===== src/rtl/mem_arb_pkg.sv =====
// Shared types and master indices for the instruction/data memory arbiter.
package mem_arb_pkg;

  typedef enum logic [1:0] {
    RR     = 2'd0,
    LOCKED = 2'd1,
    FORCE  = 2'd2
  } arb_state_t;

  localparam int unsigned M_CORE   = 0;
  localparam int unsigned M_LOADER = 1;

endpackage : mem_arb_pkg


===== src/rtl/mem_arbiter.sv =====
// Round-robin arbiter sharing one single-ported, one-cycle-latency memory
// between the core (master 0) and the loader/DMA (master 1), with a bounded
// bus lock for master 1 bursts.
module mem_arbiter
  import mem_arb_pkg::*;
#(
  parameter int unsigned AW       = 32,
  parameter int unsigned DW       = 32,
  parameter int unsigned LOCK_MAX = 16
) (
  input  logic          clk,
  input  logic          rst,
  input  logic          m0_req,
  input  logic          m0_we,
  input  logic [AW-1:0] m0_adr,
  input  logic [DW-1:0] m0_wdata,
  input  logic          m1_req,
  input  logic          m1_we,
  input  logic [AW-1:0] m1_adr,
  input  logic [DW-1:0] m1_wdata,
  input  logic          m1_lock,
  output logic          m0_gnt,
  output logic          m1_gnt,
  output logic          m0_rvalid,
  output logic          m1_rvalid,
  output logic [DW-1:0] m0_rdata,
  output logic [DW-1:0] m1_rdata,
  output logic [AW-1:0] mem_adr,
  output logic [DW-1:0] mem_wdata,
  output logic          mem_we,
  input  logic [DW-1:0] mem_rdata
);

  localparam int unsigned CW = $clog2(LOCK_MAX + 1);

  arb_state_t    state;
  logic          last;
  logic [CW-1:0] lock_cnt;
  logic [1:0]    rd_owner;

  logic          g0;
  logic          g1;
  logic          cnt_max;

  assign cnt_max = (lock_cnt == CW'(LOCK_MAX));

  // Grant selection; once the lock budget is spent and the core waits,
  // master 1 is held off so the core gets the next slot.
  always_comb begin
    g0 = 1'b0;
    g1 = 1'b0;
    case (state)
      RR: begin
        if (m0_req && m1_req) begin
          if (last == 1'(M_LOADER)) g0 = 1'b1;
          else                      g1 = 1'b1;
        end else begin
          g0 = m0_req;
          g1 = m1_req;
        end
      end
      LOCKED: g1 = m1_req && !(cnt_max && m0_req);
      FORCE:  g0 = m0_req;
      default: begin
        g0 = 1'b0;
        g1 = 1'b0;
      end
    endcase
    if (rst) begin
      g0 = 1'b0;
      g1 = 1'b0;
    end
  end

  // Memory port mux; with no grant the core's address/data are presented.
  always_comb begin
    mem_adr   = g1 ? m1_adr : m0_adr;
    mem_wdata = g1 ? m1_wdata : m0_wdata;
    mem_we    = (g0 && m0_we) || (g1 && m1_we);
  end

  // Arbitration state, round-robin pointer, lock budget and read ownership.
  always_ff @(posedge clk or posedge rst) begin
    if (rst) begin
      state    <= RR;
      last     <= 1'(M_LOADER);
      lock_cnt <= '0;
      rd_owner <= '0;
    end else begin
      if (g0)      last <= 1'(M_CORE);
      else if (g1) last <= 1'(M_LOADER);

      rd_owner[M_CORE]   <= g0 && !m0_we;
      rd_owner[M_LOADER] <= g1 && !m1_we;

      case (state)
        RR: begin
          if (g1 && m1_lock) begin
            state    <= LOCKED;
            lock_cnt <= CW'(1);
          end
        end
        LOCKED: begin
          if (cnt_max && m0_req) begin
            state <= FORCE;
          end else if (!m1_lock) begin
            state    <= RR;
            lock_cnt <= '0;
          end else if (g1 && !cnt_max) begin
            lock_cnt <= lock_cnt + CW'(1);
          end
        end
        FORCE: begin
          state    <= RR;
          last     <= 1'(M_CORE);
          lock_cnt <= '0;
        end
        default: begin
          state    <= RR;
          lock_cnt <= '0;
        end
      endcase
    end
  end

  assign m0_gnt    = g0;
  assign m1_gnt    = g1;
  assign m0_rvalid = rd_owner[M_CORE];
  assign m1_rvalid = rd_owner[M_LOADER];
  assign m0_rdata  = mem_rdata;
  assign m1_rdata  = mem_rdata;

endmodule : mem_arbiter


===== config.mk =====
export PLATFORM = asap7
export DESIGN_NAME = mem_arbiter
export DESIGN_NICKNAME = d
export VERILOG_FILES = /design/src/rtl/mem_arb_pkg.sv /design/src/rtl/mem_arbiter.sv
export SDC_FILE = /design/constraint.sdc
export NUM_CORES = 1
export LEC_CHECK = 0
export ABC_AREA = 0
export BUFFER_PORTS_ARGS = -buffer_cell BUFx3_ASAP7_75t_R
export CAP_MARGIN = 20
export CORE_MARGIN = 1.2
export CORE_UTILIZATION = 30
export CORNER = WC
export CTS_CLUSTER_DIAMETER = 40
export CTS_CLUSTER_SIZE = 20
export DETAILED_ROUTE_END_ITERATION = 12
export PLACE_DENSITY = 0.87
export SYNTH_ARGS = -nofsm -noshare
export SYNTH_HDL_FRONTEND = slang
export SYNTH_SLANG_ARGS = --single-unit

===== constraint.sdc =====
# times in ps, capacitances in fF
create_clock -name clk -period 390 [get_ports clk]
set_input_delay 39 -clock clk [delete_from_list [all_inputs] [get_ports clk]]
set_output_delay 39 -clock clk [all_outputs]
set_load 3 [all_outputs]

---- Word level (Yosys, flattened, before mapping) ----
Index checks and enable logic that the tools add are counted.
cells by class
  $add $sub $neg .......................... 1
  equality and inequality tests ........... 7
  muxes and demuxes ....................... 22
  reductions and logical operators ........ 18
operator list
  cell                                                              number
  32-bit 2-to-1 mux                                                 2
  5-bit 2-to-1 mux                                                  4
  5-bit one-hot mux with 2 select lines                             1
  1-bit logical AND                                                 9
  1-bit 2-to-1 mux                                                  9
  2-bit 2-to-1 mux                                                  3
  3-bit != test (second input constant)                             2
  5-bit by 1-bit adder with 5-bit output (second input constant)    1
  5-bit == test (second input constant)                             1
  1-bit zero test                                                   4
  2-bit != test (second input constant)                             2
  1-bit one-hot mux with 2 select lines                             2
  2-bit one-hot mux with 2 select lines                             1
  3-bit AND reduction                                               1
  3-bit nonzero test                                                1
  2-bit by 1-bit == test with 1-bit output (second input constant)  1
  2-bit == test (second input constant)                             1
  2-bit zero test                                                   1
  2-bit AND reduction                                               1
  1-bit logical OR                                                  1
storage, ports and cells
  register bits after elaboration ......... 10
  input port bits ......................... 167
  output and inout port bits .............. 133
  word-level logic and storage cells ...... 52

---- Depth between registers and ports, before layout ----
Gate-level depths: netlist (run 1).
  depth after elaboration ................. 11
  gate-level depth with buffers ........... 7
  gate-level depth less buffers ........... 5

---- Worst setup path after synthesis (run 1) ----
OpenSTA, ideal clock, no wires.
  kind .................................... register to output
  start point ............................. reg lock_cnt[0]
  end point ............................... out mem_we
  arrival ................................. 389.4 ps
  data required time ...................... 351.0 ps
  setup slack ............................. -38.4 ps
  stages on the path, launching flop included .. 8
  buffers on the path ..................... 3
  cell sequence ........................... DFFASRHQNx1 -> AND4x2 -> NAND3x1 -> AO21x2 -> BUFx6f -> BUFx6f -> AO32x1 -> BUFx3
between the ends
  longest elaborated chain between the ends .. 8
ends and longest elaborated chain
  what                                   line                text
  from (decl)                            mem_arbiter.sv:38   logic [CW-1:0] lock_cnt;
  from (signal assigned)                 mem_arbiter.sv:110  lock_cnt <= lock_cnt + CW'(1);
  5-bit == test                          mem_arbiter.sv:45   assign cnt_max = (lock_cnt == CW'(LOCK_MAX));
  1-bit logical AND                      mem_arbiter.sv:62   LOCKED: g1 = m1_req && !(cnt_max && m0_req);
  1-bit zero test                        mem_arbiter.sv:62
  1-bit logical AND                      mem_arbiter.sv:62
  1-bit one-hot mux with 2 select lines  mem_arbiter.sv:52   case (state)
  1-bit 2-to-1 mux                       mem_arbiter.sv:69   if (rst) begin
  1-bit logical AND                      mem_arbiter.sv:79   mem_we = (g0 && m0_we) || (g1 && m1_we);
  1-bit logical OR                       mem_arbiter.sv:79
  to (decl)                              mem_arbiter.sv:30   output logic mem_we,
No other way between the ends.

---- Final worst setup path (run 1) ----
  start point ............................. reg lock_cnt[2]
  end point ............................... out mem_adr[12]
between the ends
  longest elaborated chain between the ends .. 7
ends and longest elaborated chain
  what                                   line               text
  5-bit == test                          mem_arbiter.sv:45
  1-bit logical AND                      mem_arbiter.sv:62
  1-bit zero test                        mem_arbiter.sv:62
  1-bit logical AND                      mem_arbiter.sv:62
  1-bit one-hot mux with 2 select lines  mem_arbiter.sv:52
  1-bit 2-to-1 mux                       mem_arbiter.sv:69
  32-bit 2-to-1 mux                      mem_arbiter.sv:77  mem_adr = g1 ? m1_adr : m0_adr;
  to (decl)                              mem_arbiter.sv:28  output logic [AW-1:0] mem_adr,
No other way between the ends.

==> results of run 1 <==
-- sequential cells by signal, indices dropped and copies added (netlist names) --
| signal | flops |
|---|---|
| last | 1 |
| lock_cnt | 5 |
| rd_owner | 2 |
| state | 2 |
-- stage by stage --
step	setup WS [ps]	cells	hold slack, ps	area [sq um]	power [uW]
floorplan	-31.1	294	31.8	28.7	123
global placement	-28.9	505	56.2	43.6	161
detailed placement	-36.2	505	56.3	43.6	163
CTS	-98.9	511	14.1	44.8	182
global route	-116	511	11.6	45.3	190
finish	-103	511	13.1	45.3	184
-- layer usage --
metal / vias to the layer above / part of all wire (%)
M2: 1627 / 28
M5: 36 / 13
M1: 1240 / -
M3: 309 / 42
M4: 188 / 14
M7: - / 0
M6: 2 / 1.4
-- critical path: cells and delay by family, from the launching register on --
family          cells  cell delay, ps
simple gates        3             123
flops               1              92
compound gates      2              89
buf+inv             2              80
-- power breakdown --
group | total (uW) | internal [uW] | leakage, uW | switching, uW
registers | 20.4 | 19.2 | 0.0199 | 1.23
logic | 150 | 83.6 | 0.599 | 65.7
clock network | 13.8 | 6.16 | 0.00283 | 7.68
-- Yosys cell counts --
library cell and count:
BUFx2 76, AND3x1 71, AO21x1 67, INVx1 14
DFFASRHQNx1 10, BUFx6f 7, AND2x2 5, AND4x1 4
AO32x1 3, BUFx4f 3, NOR2x1 3, AO221x1 2
AOI21x1 2, INVx2 2, OA211x2 2, OR3x1 2
AND4x2 1, AO21x2 1, AO22x1 1, AOI211x1 1
AOI221x1 1, BUFx3 1, NAND2x1 1, NAND2x2 1
NAND3x1 1, OA21x2 1, OR4x1 1, TIEHIx1 1
-- final cells by class --
cell class | count | area share, %
tie cells | 10 | 0.966
clock buffers | 3 | 0.483
multi-input cells | 171 | 36.6
inverters | 16 | 1.68
flip-flops and latches | 10 | 8.38
repair buffers | 233 | 47.5
well taps | 68 | 4.38
-- path summary, 6_finish.rpt --
path                                         startpoint                 endpoint  slack, ps  depth (start not counted)
worst min register to register         last$_DFFE_PP1P_         last$_DFFE_PP1P_        116                          2
min in group asynchronous                           rst  lock_cnt[0]$_DFFE_PP0P_         17                          3
worst max-delay path            lock_cnt[2]$_DFFE_PP0P_              mem_adr[12]       -103                          7
worst max register to register  lock_cnt[2]$_DFFE_PP0P_         last$_DFFE_PP1P_          6                          7
worst min-delay path                              m0_we    rd_owner[0]$_DFF_PP0_         13                          3
max in group asynchronous                           rst         last$_DFFE_PP1P_        317                          3
-- cell families (layout without fill, tap and decap cells) --
kind of cell	count (synthesis)	after routing
AOI/OAI and AO/OA	81	81
buffers and inverters	103	252
DFF	10	10
other	1	10
and+or+nand+nor	90	90
-- repair_timing --
| item | 4_1_cts | 5_1_grt |
|---|---|---|
| setup buffers | 2 | 0 |
| setup endpoints to repair | 68 | 68 |
| hold endpoints to repair | 1 | 0 |
| gates resized for setup | 16 | 12 |
| hold buffers | 1 | 0 |
| pin swaps | 4 | 1 |
==> metrics, run 1 <==
P_leak 0.621 uW; core area 87.2 sq um; WP data required 351 ps; CTS H-Tree Depth 1; Max Clk Rate 2030 MHz; max_cap viols 0; Starting DRT DRC Count 45; CTS tree done; die footprint 143 sq um; total global routing overflow 0; Crit Path Class reg -> out; largest family of logic cells by synthesized area simple AND/OR/NAND/NOR gates; Initial Utilization around a third; Detailed Place HPWL 947 um; CP endpoint kind output port; Sequential Area around 3.8 sq um; YS warnings 1; Top Usage Layer GRT M3; clk slew on worst S/H paths 29 ps; synth top area cells AND3x1 (23%), AO21x1 (21%), BUFx2 (20%); Yosys reg bits 10; routed len/inst 2.19 um; via density per instance 6.66; # DRC 0; Num CTS Buffers 3; most frequent cells in the layout BUFx3 (196), AND3x1 (71), AO21x2 (55), BUFx6f (20), BUFx2 (19); area added between synthesis and finish 65.5%; antenna viol nets, final 0; # clock sinks 10; DR pass1 iterations 4; first-pass GRT wire length 1540 um; commonest non-fill, non-tap cell in the layout BUFx3; Synth top area share 22.7%; final worst path period need 493 ps; cell taking the most area after synthesis AND3x1; Worst-Margin Slew 88.0 ps; total global-route track usage 8.37%; diode count 0; Worst path slowest cell DFFASRHQNx1; wl on M2 316 um; number of I/O pins 300; CP Data Arrival Time 454 ps; Final Core Density 51.9%; RSZ-0062 raised after global routing yes; slowest stage delay, CP a little over 90 ps; M3 wire length 475 um; Total Wirelength approximately 1100 um; PwrDens 4070 nW/um^2; Seq/Total Area, Yosys about 14%; Avg Inst Size Synth 0.0960 sq um; CP startpoint kind register; setup TNS -6389 ps; routing usage on M4 under 10%; CP max FO 31; Max IR drop VDD roughly 0.0011 V; # rows 34; GR Util M3 16.7%; max-slew violation count 0; Die Span Y 11.9 um; Compound-Gate Fraction of Synth Area 28.1%; simple-gate portion of the synthesized area 29.6%; GP Congestion 0.539; M4 wire len ~160 um; die width ~12 um; post-synth cell types 28; count of input and output buffers 203; Synth Cell Area ~27 sq um; Hold Path Class in -> reg; multi-input logic area 16.6 sq um; violated checks negative setup slack; post-synthesis xor/xnor area fraction 0%; filler cell count about 440; Max clock buf depth 2; final setup fails 67; Worst-Skew Late Latency 57 ps; CP cell instances AND4x2 -> NAND3x1 -> AO21x2 -> BUFx6f -> AND3x1 -> AO21x1 -> BUFx3; grt M2 use 15.8%; endpoints failing hold 0; Syn Inst Count 285; status finished, violations left; clock skew 3.69 ps; via count 3402; Final nets just over 600; vias in the first global route 3167; fin crit share 126%; largest net degree at the start of global routing 46; Setup WS post-layout -103 ps; Relative slew margins approximately 72%; CTS Root Cell BUFx2; Adder-Cell Fraction of Synth Area 0%; share of layout cells above drive strength 1 68.6%
No activity file was read; power rests on OpenSTA's default activity.
==> inputs of run 2 (changes only) <==
--- a/config.mk
+++ b/config.mk
@@ -11,10 +11,12 @@
 export CORE_MARGIN = 1.2
 export CORE_UTILIZATION = 30
 export CORNER = WC
+export CTS_BUF_LIST = BUFx16f_ASAP7_75t_R
 export CTS_CLUSTER_DIAMETER = 40
 export CTS_CLUSTER_SIZE = 20
 export DETAILED_ROUTE_END_ITERATION = 12
 export PLACE_DENSITY = 0.87
+export RECOVER_POWER = 50
 export SYNTH_ARGS = -nofsm -noshare
 export SYNTH_HDL_FRONTEND = slang
 export SYNTH_SLANG_ARGS = --single-unit
==> run 2 against run 1 <==
  * The flow still finishes with violations (negative setup slack)
  * Global-route usage grew 0.95 points
  * Cell count up 2.0%
  * Sequential share of layout area is 0.98 points lower
  * Critical endpoint is now mem_adr[31]
==> metrics, run 2 (synthesis results as in run 1) <==
P_leak 0.766 uW; max-slew violation count 0; Max Clk Rate 2100 MHz; die width roughly 12 um; CP endpoint kind output port; core area 87.2 sq um; Max IR drop VDD 0.00219 V; fin cells 521; fin crit share 122%; antenna viol nets, final 0; Final Core Density 58.8%; Initial Utilization 31.4%; via density per instance around 6.7; Largest regs lock_cnt x5, rd_owner x2, state x2; routed len/inst 2.32 um; area added between synthesis and finish 87.4%; Starting DRT DRC Count 65; GP Congestion 0.539; CP startpoint kind register; share of layout cells above drive strength 1 just under 70%; # rows 34; DR pass1 iterations 3; PwrDens 5050 nW/um^2; WP data required about 350 ps; Worst-Margin Slew 88.6 ps; total global routing overflow 0; # DRC 0; largest net degree at the start of global routing 46; Detailed Place HPWL 947 um; CP max FO 10; Relative slew margins 72.3%; RSZ-0062 raised after global routing yes; slowest stage delay, CP 86 ps; clk slew on worst S/H paths 11 ps; total global-route track usage 9.32%; Num CTS Buffers 3; CP cell instances AND4x2 -> NAND3x1 -> AO21x2 -> BUFx12f -> BUFx12f -> AND3x1 -> AO21x2 -> BUFx6f; final worst path period need 475 ps; max reg flops 5; r2r setup slk roughly 7 ps; commonest non-fill, non-tap cell in the layout BUFx3; die footprint about 140 sq um; vias in the first global route 3312; status finished, violations left; Crit Path Class reg -> out; Worst path slowest cell DFFASRHQNx1; Die Span Y 11.9 um; Total Wirelength 1210 um; count of input and output buffers 203; Hold Path Class in -> reg; Worst-Skew Late Latency 48 ps; max_cap viols 0; Max clock buf depth 2; number of I/O pins 300; first-pass GRT wire length 1690 um; CP Data Arrival Time between 400 and 500 ps; # clock sinks 10; most frequent cells in the layout BUFx3 (150), AND3x1 (71), BUFx6f (63), AO21x2 (55), BUFx2 (18); CTS tree done; endpoints failing hold 0; placed cell count 505; via count 3493; CTS H-Tree Depth 1; filler cell count 391; Hold-fix buffers, CTS 0; diode count 0; final setup fails 66; clock skew between 1 and 1.5 ps; violated checks negative setup slack; Setup WS post-layout -85.3 ps; Final nets about 620; CTS Root Cell BUFx16f; most flop-heavy register lock_cnt
run 2: cell count changes in the layout (fill, tap and decap cells not counted), sizes merged:
cell | previous run | this run
BUF | 236 | 246
run 2: path summary, 6_finish.rpt:
path	from	end	depth (start not counted)
min in group asynchronous	rst	lock_cnt[0]$_DFFE_PP0P_	3
hold / removal	m1_we	rd_owner[1]$_DFF_PP0_	2
hold reg to reg	last$_DFFE_PP1P_	last$_DFFE_PP1P_	2
setup / recovery	lock_cnt[2]$_DFFE_PP0P_	mem_adr[31]	8
max in group asynchronous	rst	last$_DFFE_PP1P_	3
setup reg to reg	lock_cnt[2]$_DFFE_PP0P_	last$_DFFE_PP1P_	8
run 2: timing repair:
action                     CTS  global route
setup buffers                5             1
cloned                       7             0
pin swaps                   33            10
setup endpoints to repair   67            70
gates resized for setup     97             4
run 2: power by group:
group	leakage (uW)	total, uW	switching [uW]	internal [uW]
combinational	0.725	186	73.3	112
clock	0.0212	52.2	10.8	41.4
sequential	0.0199	20.6	1.22	19.4
run 2: layout make-up:
cell class | instances | area (sq um) | share of cell area (%)
multi-input combinational | 171 | 16.6 | 32.3
sequential | 10 | 3.79 | 7.39
inverter | 16 | 0.744 | 1.45
clock buffer | 3 | 0.962 | 1.88
tie | 10 | 0.437 | 0.853
timing repair buffer | 243 | 26.8 | 52.2
tap | 68 | 1.98 | 3.87
run 2: worst max-delay path, delay by kind of cell, from the launching register on:
kind                   cells  cell delay [ps]
AO/OA/AOI/OAI              2               93
AND/OR/NAND/NOR            3              108
buffers and inverters      3               98
flip-flops                 1               86
run 2: stage by stage:
| stage | cell area [sq um] | total power, uW | setup WS [ps] | hold WS (ps) | setup TNS [ps] |
|---|---|---|---|---|---|
| floorplan | 28.7 | 123 | -31.1 | 31.8 | -1613 |
| global placement | 43.6 | 161 | -28.9 | 56.2 | -1559 |
| detailed placement | 43.6 | 163 | -36.2 | 56.3 | -2083 |
| CTS | 51.1 | 259 | -84.8 | 4.99 | -5331 |
| global route | 51.3 | 266 | -96.0 | 5.80 | -5991 |
| finish | 51.3 | 259 | -85.3 | 4.76 | -5293 |
run 2: per-layer routing:
metal  vias up  wire length, um  global-route usage (%)  part of all wire (%)
M1        1260                -                       -                     -
M2        1680              335                    17.0                    28
M3         324              525                    18.8                    43
M4         191              170                    3.26                    14
M5          36              162                    5.73                    13
M6           2               16                    1.35                   1.3
M7           -                0                       0                     0
